$ cat config.mk
export PLATFORM = ihp-sg13g2
export DESIGN_NAME = calc_display_ctrl_flat
export DESIGN_NICKNAME = d
export VERILOG_FILES = /design/src/rtl/calc_display_ctrl_if.sv /design/src/rtl/calc_display_ctrl.sv /design/src/flat_wrapper.sv
export SDC_FILE = /design/constraint.sdc
export NUM_CORES = 1
export LEC_CHECK = 0
export BUFFER_PORTS_ARGS = -buffer_cell sg13g2_buf_2
export CORE_UTILIZATION = 41
export CTS_BUF_LIST = sg13g2_buf_4
export CTS_CLUSTER_SIZE = 6
export DETAILED_ROUTE_END_ITERATION = 16
export PLACE_DENSITY = 0.66
export SYNTH_ARGS = -nofsm -noshare
export SYNTH_HDL_FRONTEND = slang
export SYNTH_SLANG_ARGS = --single-unit
$ cat constraint.sdc
create_clock -name clock -period 3.8 [get_ports clock]
set_input_delay 0.95 -clock clock [delete_from_list [all_inputs] [get_ports clock]]
set_output_delay 0.95 -clock clock [all_outputs]
set_load 0.05 [all_outputs]
$ cat src/rtl/calc_display_ctrl_if.sv
// Digit stream from the calculator core: status, BCD data and slot position.
interface calc_display_ctrl_if;
  logic [1:0] status;
  logic [3:0] data;
  logic [3:0] pos;

  modport master (output status, output data, output pos);
  modport slave  (input  status, input  data, input  pos);
endinterface

$ cat src/rtl/calc_display_ctrl.sv
// Captures calculator print frames into a shadow buffer, commits them atomically
// and scans eight common-anode 7-segment digits with blanking and an error banner.
module calc_display_ctrl #(
  parameter int SCAN_DIV = 50000,
  parameter bit BLANK_LZ = 1'b1
) (
  input  logic                clock,
  input  logic                reset,
  calc_display_ctrl_if.slave  stream,
  output logic [7:0]          an,
  output logic [6:0]          seg,
  output logic                dp,
  output logic                busy_led,
  output logic                frame_done
);

  localparam logic [1:0] ST_ERROR = 2'b00;
  localparam logic [1:0] ST_BUSY  = 2'b01;
  localparam logic [1:0] ST_READY = 2'b10;
  localparam logic [1:0] ST_PRINT = 2'b11;

  localparam int             DIV_W    = $clog2(SCAN_DIV);
  localparam logic [DIV_W-1:0] DIV_LAST = DIV_W'(SCAN_DIV - 1);

  localparam logic [6:0] SEG_BLANK = 7'h7F;
  localparam logic [6:0] SEG_E     = 7'h06;
  localparam logic [6:0] SEG_R     = 7'h2F;
  localparam logic [6:0] SEG_O     = 7'h23;

  function automatic logic [6:0] bcd_to_seg(input logic [3:0] v);
    case (v)
      4'd0:    bcd_to_seg = 7'h40;
      4'd1:    bcd_to_seg = 7'h79;
      4'd2:    bcd_to_seg = 7'h24;
      4'd3:    bcd_to_seg = 7'h30;
      4'd4:    bcd_to_seg = 7'h19;
      4'd5:    bcd_to_seg = 7'h12;
      4'd6:    bcd_to_seg = 7'h02;
      4'd7:    bcd_to_seg = 7'h78;
      4'd8:    bcd_to_seg = 7'h00;
      4'd9:    bcd_to_seg = 7'h10;
      default: bcd_to_seg = SEG_BLANK;
    endcase
  endfunction

  logic [1:0]       status_q;
  logic [7:0][3:0]  shadow_q, shadow_d;
  logic [7:0][3:0]  disp_q;
  logic             err_q;
  logic [2:0]       idx_q;
  logic [DIV_W-1:0] div_q;
  logic [7:0]       an_q;
  logic [6:0]       seg_q, seg_d;
  logic             busy_q;
  logic             done_q;

  logic       frame_start;
  logic       digit_wr;
  logic       commit;
  logic [2:0] wr_idx;
  logic [7:0] lit;

  assign frame_start = (stream.status == ST_PRINT) && (status_q != ST_PRINT);
  assign digit_wr    = (stream.status == ST_PRINT) && (stream.pos != 4'd0) && (stream.pos <= 4'd8);
  assign commit      = (status_q == ST_PRINT) && (stream.status == ST_READY);
  assign wr_idx      = 3'(stream.pos - 4'd1);

  // An aborted frame leaves stale shadow contents; the next frame start clears them.
  always_comb begin
    for (int i = 0; i < 8; i++) begin
      shadow_d[i] = frame_start ? 4'd0 : shadow_q[i];
      if (digit_wr && (wr_idx == i[2:0])) shadow_d[i] = stream.data;
    end
  end

  // A digit stays lit once any digit at or above it is nonzero.
  always_comb begin
    logic any_nz;
    any_nz = 1'b0;
    lit    = '0;
    for (int k = 7; k >= 0; k--) begin
      any_nz = any_nz || (disp_q[k] != 4'd0);
      lit[k] = any_nz || (k == 0) || !BLANK_LZ;
    end
  end

  always_comb begin
    seg_d = SEG_BLANK;
    if (err_q) begin
      case (idx_q)
        3'd3:         seg_d = SEG_E;
        3'd2, 3'd1:   seg_d = SEG_R;
        3'd0:         seg_d = SEG_O;
        default:      seg_d = SEG_BLANK;
      endcase
    end else if (lit[idx_q]) begin
      seg_d = bcd_to_seg(disp_q[idx_q]);
    end
  end

  always_ff @(posedge clock or posedge reset) begin
    if (reset) begin
      status_q <= ST_READY;
      shadow_q <= '0;
      disp_q   <= '0;
      err_q    <= 1'b0;
      idx_q    <= 3'd0;
      div_q    <= '0;
      an_q     <= 8'hFF;
      seg_q    <= SEG_BLANK;
      busy_q   <= 1'b0;
      done_q   <= 1'b0;
    end else begin
      status_q <= stream.status;
      shadow_q <= shadow_d;
      if (commit) begin
        disp_q <= shadow_q;
        err_q  <= 1'b0;
      end else if (stream.status == ST_ERROR) begin
        err_q  <= 1'b1;
      end
      done_q <= commit;
      busy_q <= (stream.status == ST_BUSY);
      if (div_q == DIV_LAST) begin
        div_q <= '0;
        idx_q <= idx_q + 3'd1;
      end else begin
        div_q <= div_q + 1'b1;
      end
      // Scan outputs lag the index/buffer by one cycle.
      an_q  <= ~(8'b1 << idx_q);
      seg_q <= seg_d;
    end
  end

  assign an         = an_q;
  assign seg        = seg_q;
  assign dp         = 1'b1;
  assign busy_led   = busy_q;
  assign frame_done = done_q;

endmodule

$ cat src/flat_wrapper.sv
// flat-port wrapper written by rule: the top's interface ports become plain ports
module calc_display_ctrl_flat 
#(
  parameter int SCAN_DIV = 50000,
  parameter bit BLANK_LZ = 1'b1
)
  (clock, reset, an, seg, dp, busy_led, frame_done, stream_status, stream_data, stream_pos);
  calc_display_ctrl_if stream_i ();
  input  logic clock;
  input  logic reset;
  output logic [7:0] an;
  output logic [6:0] seg;
  output logic dp;
  output logic busy_led;
  output logic frame_done;
  input wire logic [$bits(stream_i.status)-1:0] stream_status;
  input wire logic [$bits(stream_i.data)-1:0] stream_data;
  input wire logic [$bits(stream_i.pos)-1:0] stream_pos;
  assign stream_i.status = stream_status;
  assign stream_i.data = stream_data;
  assign stream_i.pos = stream_pos;
  calc_display_ctrl #(.SCAN_DIV(SCAN_DIV), .BLANK_LZ(BLANK_LZ)) u_core (.clock(clock), .reset(reset), .stream(stream_i), .an(an), .seg(seg), .dp(dp), .busy_led(busy_led), .frame_done(frame_done));
endmodule
======== Word-level counts from Yosys, hierarchy flattened ========
Memories as Yosys holds them, arrays and structs flattened.
Index checks and enable logic that the tools add are counted.
W data, S select, Z words.
word-level totals
  register bits after elaboration ......... 103
  ROM bits ................................ 112
  input port bits ......................... 12
  output and inout bits ................... 18
  word-level logic and storage cells ...... 106
  memories ................................ 1
memories
  name             depth  width  rd ports  clocked after memory_dff  wr ports  line                     source
  (no name shown)  16     7      1         0                         0         calc_display_ctrl.sv:31  case (v)
operators by class
  $add $sub $neg .......................... 3
  $lt $le $gt $ge ......................... 2
  equality and inequality tests ........... 16
  shifts and indexed selects .............. 1
  muxes and demuxes ....................... 19
  bitwise gates (word level) .............. 1
  reductions and logical operators ........ 39
operator list
  operator                 number
  $mux W4                  10
  $reduce_bool A4 Y1       8
  $pmux W7 S3              1
  $reduce_bool A2 Y1       9
  $add A16 B1 Y16 const B  1
  $eq A16 B16 Y1 const B   1
  $mux W16                 1
  $mux W7                  2
  $bmux W4 S3              1
  $eq A3 B2 Y1 const B     4
  $eq A3 B3 Y1 const B     4
  $logic_and A1 B1 Y1      12
  $not A8 Y8               1
  $shl A1 B3 Y8 const A    1
  $eq A2 B2 Y1 const B     3
  $eq A3 B1 Y1 const B     2
  $logic_not A3 Y1         2
  $logic_or A1 B1 Y1       6
  $le A4 B4 Y1 const B     1
  $lt A3 B4 Y1 const B     1
  $add A3 B1 Y3 const B    1
  $bmux W1 S3              1
  $mux W1                  3
  $sub A3 B1 Y3 const B    1
  other kinds (4)          4

======== Depth between registers and ports, before layout ========
Gate-level depths: netlist (run 1).
  depth after elaboration ................. 11
  gate-level depth with buffers ........... 10
  gate-level depth less buffers ........... 7

======== Worst setup path after synthesis (run 1) ========
No wires, ideal clock.
  kind .................................... in2reg
  start ................................... in stream_status[1]
  end ..................................... reg u_core.shadow_q[16] (netlist bit)
  setup time .............................. 0.128 ns
  arrival ................................. 1.671 ns
  slack ................................... 2.001 ns
  stages on the path ...................... 7
  path buffers ............................ 1
  path through ............................ nand2_1 -> buf_1 -> nor2_1 -> nand2_1 -> nor2_1 -> nand2_1 -> o21ai_1
between the ends
  cells in the longest elaborated chain, start to end .. 5
ends and longest elaborated chain
  item                                                  line                                              source
  start: declaration                                    flat_wrapper.sv:16                                input wire logic [$bits(stream_i.status)-1:0] stream_status;
  $eq A2 B2 Y1 *                                        calc_display_ctrl.sv:63, calc_display_ctrl.sv:64
  $logic_and A1 B1 Y1 (2 in a row)                      calc_display_ctrl.sv:64                           assign digit_wr = (stream.status == ST_PRINT) && (stream.pos != 4'd0) && (stream.pos <= 4'd8);
  $logic_and A1 B1 Y1                                   calc_display_ctrl.sv:72                           if (digit_wr && (wr_idx == i[2:0])) shadow_d[i] = stream.data;
  $mux W4 / $reduce_bool A2 Y1 (equally long branches)  n/a
  end signal: assignment                                calc_display_ctrl.sv:115                          shadow_q <= shadow_d;
  end: declaration                                      calc_display_ctrl.sv:47                           logic [7:0][3:0] shadow_q, shadow_d;
Mark *: on every way between the ends. The rest lies on a longest branch, timed or not.
A chain may end at the register's enable or synchronous reset.

======== Final worst setup path (run 1) ========
  start ................................... reg u_core.idx_q[0]
  end ..................................... reg u_core.seg_q[3], in the netlist u_core.seg[3]
between the ends
  cells in the longest elaborated chain, start to end .. 5
ends and longest elaborated chain
  item                           line                      source
  start: declaration             calc_display_ctrl.sv:50   logic [2:0] idx_q;
  start signal: assignment       calc_display_ctrl.sv:126  idx_q <= idx_q + 3'd1;
  $bmux W4 S3                    calc_display_ctrl.sv:97   seg_d = bcd_to_seg(disp_q[idx_q]);
  $mux W4 (implied by the code)  calc_display_ctrl.sv:97
  $mem_v2 Z16 W7                 n/a
  $mux W7                        calc_display_ctrl.sv:96   end else if (lit[idx_q]) begin
  $mux W7 *                      calc_display_ctrl.sv:89   if (err_q) begin
  end signal: assignment         calc_display_ctrl.sv:132  seg_q <= seg_d;
  end: declaration               calc_display_ctrl.sv:53   logic [6:0] seg_q, seg_d;
Mark *: on every way between the ends. The rest lies on a longest branch, timed or not. The select of a mux whose other input is x is not followed.

==> results of run 1 <==
sequential cells by signal (all words and copies together) (netlist names):
| register | cells |
|---|---|
| u_core.status_q | 2 |
| u_core.an | 8 |
| u_core.idx_q | 3 |
| u_core.shadow_q | 32 |
| u_core.frame_done | 1 |
| u_core.disp_q | 32 |
| u_core.seg | 7 |
| u_core.err_q | 1 |
| u_core.busy_led | 1 |
| u_core.div_q | 16 |
path summary, 6_finish.rpt:
| kind | endpoint | slack [ns] | depth (start not counted) |
|---|---|---|---|
| worst max register to register | u_core.seg[3] | 1.90 | 9 |
| min in group asynchronous | u_core.disp_q[10] | 1.03 | 2 |
| worst max-delay path | u_core.seg[3] | 1.90 | 9 |
| worst min-delay path | u_core.div_q[3] | 0.29 | 1 |
| max in group asynchronous | u_core.shadow_q[28] | 1.97 | 6 |
| worst min register to register | u_core.div_q[3] | 0.29 | 1 |
report_power, final:
group	switching, mW	total (mW)	internal, mW
clock network	0.223	0.394	0.171
registers	0.0166	1.52	1.50
logic	0.0749	0.122	0.0468
worst register-to-register path, stage delays in order, from the launching register on:
cell,delay [ns]
dfrbpq_1,0.22
buf_1,0.17
buf_1,0.28
mux4_1,0.30
and2_2,0.11
a21oi_2,0.12
o21ai_1,0.17
a221oi_1,0.23
o21ai_1,0.12
a21oi_2,0.07
layer usage:
metal | track usage [%] | share of wire [%] | vias to the layer above
Metal1 | - | - | 1715
Metal2 | 12.81 | 52 | 1422
Metal3 | 8.947 | 47 | 50
Metal4 | 0 | 1.8 | 0
Metal5 | 0 | 0 | -
kinds of logic (layout without fill, tap and decap cells):
logic type	after synthesis	in the layout	synth area share [%]
xor+xnor	21	21	3.512
simple gates	127	127	13.17
buf+inv	59	119	5.163
flops	103	103	58.13
mux	42	42	9.699
compound gates	95	95	10.24
other cells	1	1	0.08361
synth_stat cells (5+ instances only):
master,count
buf_1,23
buf_2,5
dfrbpq_1,103
inv_1,28
mux2_1,38
nand2_1,59
nand2b_1,5
nand3_1,5
nor2_1,18
nor3_1,6
nor4_1,7
nor4_2,5
o21ai_1,85
xnor2_1,17
placed cells by master, fill, tap and decap left out, drive strengths merged, types with 2 or more instances in the layout:
cell    instances
a21oi           6
a221oi          2
and2            5
and4            2
buf            82
dfrbpq        103
inv            37
mux2           38
mux4            4
nand2          59
nand2b          5
nand3           5
nand3b          4
nand4           2
nor2           20
nor2b           2
nor3            7
nor4           12
o21ai          85
xnor2          17
xor2            4
layout make-up:
| class | instances | area, um^2 | area share [%] |
|---|---|---|---|
| clock buffers | 17 | 246.8 | 2.681 |
| flip-flops and latches | 103 | 5046 | 54.83 |
| repair buffers | 65 | 522.5 | 5.678 |
| inverters | 28 | 152.4 | 1.656 |
| multi-input cells | 285 | 3179 | 34.54 |
| clock inverters | 9 | 48.99 | 0.5323 |
| tie cells | 1 | 7.258 | 0.07886 |
stage by stage:
stage	util [%]	hold slack [ns]	setup slack, ns
final	44.20	0.2888	1.898
after global routing	44.20	0.3115	1.797
after CTS	44.20	0.2932	1.935
after detailed placement	42.78	0.2784	1.673
after global placement	42.78	0.2693	1.704
after floorplan	-	0.2590	0.8704
==> results.py, run 1 <==
metrics = {
    "worst_setup_path": {
        "rr_startpoint": "u_core.idx_q[0]",
        "startpoint_type": "flop",
        "cpMaxStageDelayCell": "mux4_1",
        "cp.arrival_ns": 2.06,
        "cp_cell_sequence": "buf_1, buf_1, mux4_1, and2_2, a21oi_2, o21ai_1, a221oi_1, o21ai_1, a21oi_2",
        "cp_max_fo": 7,
        "startpoint": "u_core.idx_q[0]",
        "cpPeakStageDelay_ns": 0.30,
        "end_kind": "flop",
        "path_buf_inv": 2,
        "crit_family": "compound AO/OA/AOI/OAI gates",
        "crit_required_ns": 3.96,
        "path_class": "reg -> reg",
    },
    "yosys": {
        "synth-seq-cells": 103,
        "synth_top_cell_by_area": "dfrbpq_1",
        "synth_ff_type": "dfrbpq_1",
        "ys_seq_area_share_pct": 58.13,
        "ys_warn_count": 1,
        "synthTopCellsByArea": "dfrbpq_1 (58%), o21ai_1 (8.9%), mux2_1 (7.9%)",
        "syn_nets": 460,
        "synth_top_area_share_pct": 58.13,
        "synth_area_mm2": 0.008680,
        "syn_inst": 448,
        "ys_types": 37,
        "syn_area_per_cell_um2": 19.38,
    },
    "route": {
        "finalWirelength_mm": 12.62,
        "wl_metal3_mm": 5.875,
        "ant_nets": 0,
        "vias_per_cell": 6.274,
        "dr_total_vias": 3187,
        "firstDrtPassIters": 4,
        "detail_route.wl_per_cell_um": 24.85,
        "first_iter_violations": 144,
        "dr_wl_metal4_um": 226,
        "wl_metal2_mm": 6.520,
        "drc": 0,
    },
    "min_path": {
        "min-delay-start": "u_core.div_q[3]",
        "min_path_type": "reg -> reg",
    },
    "pwr": {
        "power.total_mw": 2.035,
        "p_leak_nw": 766.3,
        "ir_drop_mv": 1.533,
        "powerDensity_mw_per_mm2": 221.1,
    },
    "clock_network": {
        "numCtsBuffers": 17,
        "cts.clk_slew.worst_paths_ns": 0.05,
        "postCtsSetupBuffers": 0,
        "cts_htree_levels": 4,
        "ctsHoldBuffers": 0,
        "post_cts_resize_count": 0,
        "cts_tree": "built",
        "clock-sinks": 103,
        "clk_latency_ns": 0.28,
        "clockBufferDepth": 2,
        "cts-root-buf": "buf_4",
    },
    "sta": {
        "rsz0062_at_grt": "no",
        "tightest_slew_ns": 0.3689,
        "setup_tns_ns": 0,
        "drv_slew": 0,
        "finalCriticalPeriod_ns": 1.902,
        "setup_violations": 0,
        "hold_viol_final": 0,
        "drv_fanout": 1,
        "skew_ns": 0.005757,
        "fmax_ghz": 0.5257,
        "finalCritPeriodShare_pct": 50.06,
        "timing.slew.headroom_pct": 85.29,
    },
    "die": {
        "die_y_um": 180.5,
        "dieArea_mm2": 0.03258,
        "die_x_um": 180.5,
        "io-pin-count": 30,
        "taps": 0,
        "initial_core_util_pct": 41.69,
        "core_area_mm2": 0.02082,
        "rows": 38,
    },
    "global_route": {
        "antenna_found_initial": 0,
        "grt_pass1_vias": 3366,
        "grt_max_degree": 17,
        "track_usage_pct": 5.338,
        "grt_first_pass_wirelength_mm": 20.64,
        "overflow": 0,
    },
    "final_layout": {
        "n_antenna_cell": 0,
        "nFillCells": 1234,
        "fin_area_mm2": 0.009203,
        "final_cells": 508,
        "area_delta_synth_final_pct": 6.020,
        "finalNetCount": 513,
        "drive_gt1_share_pct": 11.02,
    },
    "placement": {
        "dpl.hpwl_mm": 9.753,
        "gp_congestion": 0.4690,
        "io_buffers": 28,
        "place_inst": 482,
        "dpl_cell_area_mm2": 0.008907,
    },
    "flow_run": {
        "drv_cap": 0,
    },
    "run_status": {
        "outcome": "finished with violations",
        "violations": "max-fanout violations",
    },
}
Note: power is estimated with default switching activity, not from simulation.
==> inputs of run 2 (changes only) <==
--- a/config.mk
+++ b/config.mk
@@ -5,12 +5,13 @@
 export SDC_FILE = /design/constraint.sdc
 export NUM_CORES = 1
 export LEC_CHECK = 0
+export ABC_AREA = 1
 export BUFFER_PORTS_ARGS = -buffer_cell sg13g2_buf_2
 export CORE_UTILIZATION = 41
 export CTS_BUF_LIST = sg13g2_buf_4
 export CTS_CLUSTER_SIZE = 6
 export DETAILED_ROUTE_END_ITERATION = 16
-export PLACE_DENSITY = 0.66
+export PLACE_DENSITY = 0.67
 export SYNTH_ARGS = -nofsm -noshare
 export SYNTH_HDL_FRONTEND = slang
 export SYNTH_SLANG_ARGS = --single-unit
==> constraint.sdc (replaced) <==
create_clock -name clock -period 1.8 [get_ports clock]
set_input_delay 0.45 -clock clock [delete_from_list [all_inputs] [get_ports clock]]
set_output_delay 0.45 -clock clock [all_outputs]
set_load 0.05 [all_outputs]
==> results.py, run 2 <==
metrics = {
    "placement": {
        "gp_congestion": 0.4860,
        "dpl_cell_area_mm2": 0.008657,
        "dpl.hpwl_mm": 10.25,
        "io_buffers": 28,
    },
    "clock_network": {
        "numCtsBuffers": 17,
        "ctsHoldBuffers": 0,
        "postCtsSetupBuffers": 0,
        "cts_htree_levels": 4,
        "clockBufferDepth": 2,
        "clk_latency_ns": 0.30,
        "cts_tree": "built",
        "cts.clk_slew.worst_paths_ns": 0.05,
        "cts-root-buf": "buf_4",
        "clock-sinks": 103,
        "post_cts_resize_count": 0,
    },
    "pwr": {
        "p_comb_share_pct": 6.7,
        "p_leak_nw": 704.3,
        "powerDensity_mw_per_mm2": 495.1,
        "ir_drop_mv": 4.404,
        "power_frac_seq_pct": 74.3,
        "switching_share_pct": 16.44,
        "power.switching_uw": 728.5,
        "power.internal_mw": 3.703,
        "clockPowerShare_pct": 19.0,
        "power.total_mw": 4.432,
    },
    "final_layout": {
        "fin_area_mm2": 0.008952,
        "most-common-layout-cells": "dfrbpq_1 (103), inv_1 (89), nand2_1 (66)",
        "final_common_cell": "dfrbpq_1",
        "n_antenna_cell": 0,
        "drive_gt1_share_pct": 10.44,
        "nFillCells": 1205,
        "largest_registers": "u_core.disp_q: 32 flops, u_core.shadow_q: 32 flops, u_core.div_q: 16 flops",
        "finalNetCount": 570,
        "area_delta_synth_final_pct": 9.039,
    },
    "sta": {
        "setup_tns_ns": 0,
        "holdWs_ns": 0.2718,
        "timing.slew.headroom_pct": 83.94,
        "skew_ns": 0.01249,
        "finalCriticalPeriod_ns": 1.529,
        "fmax_ghz": 0.6540,
        "tightest_slew_ns": 0.4028,
        "drv_fanout": 1,
        "rsz0062_at_grt": "no",
        "hold_viol_final": 0,
        "drv_slew": 0,
        "setup_violations": 0,
        "finalCritPeriodShare_pct": 84.95,
    },
    "yosys": {
        "synth.most_common_cell": "dfrbpq_1",
        "syn_inst": 488,
        "synth_ff_type": "dfrbpq_1",
        "synthTopCellsByArea": "dfrbpq_1 (61%), nand2_1 (5.8%), o21ai_1 (5.4%)",
        "syn_nets": 500,
        "ys_types": 25,
        "ys_seq_area_share_pct": 61.46,
        "syn_area_per_cell_um2": 16.82,
        "synth_top_area_share_pct": 61.46,
        "synth-seq-cells": 103,
        "ys_warn_count": 1,
        "synth_top_cell_by_area": "dfrbpq_1",
        "synth_common_cells": "dfrbpq_1 (103), inv_1 (81), nand2_1 (66), nor2_1 (61), o21ai_1 (49)",
        "synth_area_mm2": 0.008210,
    },
    "flow_run": {
        "drv_cap": 0,
    },
    "die": {
        "io-pin-count": 30,
        "taps": 0,
        "core_area_mm2": 0.01974,
        "initial_core_util_pct": 41.60,
        "dieArea_mm2": 0.03116,
        "rows": 37,
        "die_y_um": 176.5,
        "die_x_um": 176.5,
    },
    "worst_setup_path": {
        "cp_cell_sequence": "inv_1, nor2_1, buf_1, a22oi_1, nand3_1, nand2_1, nand2_1, nand2_1, nor2b_1, a21oi_1, a21oi_1",
        "cpMaxStageDelayCell": "dfrbpq_1",
        "end_kind": "flop",
        "path_common_cell": "nand2_1",
        "crit_family": "simple AND/OR/NAND/NOR gates",
        "cpPeakStageDelay_ns": 0.24,
        "cp.arrival_ns": 1.70,
        "cp_max_fo": 6,
        "path_buf_inv": 2,
        "crit_required_ns": 1.97,
        "startpoint_type": "flop",
        "path_class": "reg -> reg",
    },
    "run_status": {
        "violations": "max-fanout violations",
        "outcome": "finished with violations",
    },
    "route": {
        "finalWirelength_mm": 13.27,
        "vias_per_cell": 6.039,
        "first_iter_violations": 184,
        "drc": 0,
        "firstDrtPassIters": 4,
        "ant_nets": 0,
        "dr_total_vias": 3412,
        "detail_route.wl_per_cell_um": 23.49,
    },
    "min_path": {
        "min_path_type": "in -> reg",
    },
    "global_route": {
        "grt_pass1_vias": 3469,
        "grt_max_degree": 17,
        "antenna_found_initial": 0,
        "track_usage_pct": 6.041,
        "overflow": 0,
        "grt_first_pass_wirelength_mm": 21.62,
    },
}
==> run 2: changes by cell type after synthesis, moves of 7 or more <==
cell,previous run,this run
xnor2_1,17,6
buf_1,23,10
nand2_1,59,66
o21ai_1,85,49
a22oi_1,1,11
a21oi_1,4,32
nand3_1,5,12
inv_1,28,81
nor2_1,18,61
mux2_1,38,10
nor3_1,6,13
==> run 2: worst paths after layout <==
| path | end | startpoint | depth (start not counted) | slack (ns) |
|---|---|---|---|---|
| max | u_core.seg[0] | u_core.idx_q[1] | 11 | 0.27 |
| min in group asynchronous | u_core.disp_q[9] | reset | 2 | 0.41 |
| max reg2reg | u_core.seg[0] | u_core.idx_q[1] | 11 | 0.27 |
| min | u_core.status_q[0] | stream_status[0] | 1 | 0.27 |
| max in group asynchronous | u_core.err_q | reset | 4 | 0.95 |
| min reg2reg | u_core.div_q[1] | u_core.div_q[1] | 1 | 0.29 |
==> run 2: power by group through the flow <==
| stage | Combinational, mW | Sequential, mW | Clock, mW |
|---|---|---|---|
| after floorplan | 0.209 | 3.32 | 0 |
| after global placement | 0.293 | 3.34 | 0 |
| after detailed placement | 0.298 | 3.34 | 0 |
| after CTS | 0.300 | 3.29 | 0.868 |
| after global routing | 0.336 | 3.30 | 0.953 |
| final | 0.297 | 3.29 | 0.841 |
==> run 2: stage by stage <==
step           setup slack (ns)  cells  utilization, %
6_report                 0.2709    565           45.36
5_1_grt                 0.06864    565           45.36
4_1_cts                  0.2612    565           45.36
3_5_place_dp             0.1646    539           43.86
3_3_place_gp             0.2138    539           43.86
2_1_floorplan            0.2411    488               -
==> run 2: kinds of logic after synthesis <==
| kind of cell | count (synthesis) | share of synthesized area, % |
|---|---|---|
| xor+xnor | 7 | 1.238 |
| buf+inv | 92 | 6.343 |
| other cells | 1 | 0.08840 |
| flops | 103 | 61.46 |
| compound gates | 93 | 10.56 |
| simple gates | 182 | 18.10 |
| mux | 10 | 2.210 |
==> run 2: metal layers <==
layer | global-route usage, % | wire length, um | vias up
Metal4 | 0 | 454 | 0
Metal1 | - | - | 1805
Metal3 | 9.912 | 6180 | 71
Metal5 | 0 | 0 | -
Metal2 | 14.75 | 6637 | 1536
==> run 2: final cells by class <==
type	count	area, um^2	area share [%]
flip-flops and latches	103	5046	56.36
clock buffers	17	246.8	2.756
tie cells	1	7.258	0.08107
clock inverters	9	48.99	0.5472
repair buffers	61	517.1	5.776
inverters	82	450.0	5.026
multi-input cells	292	2636	29.45
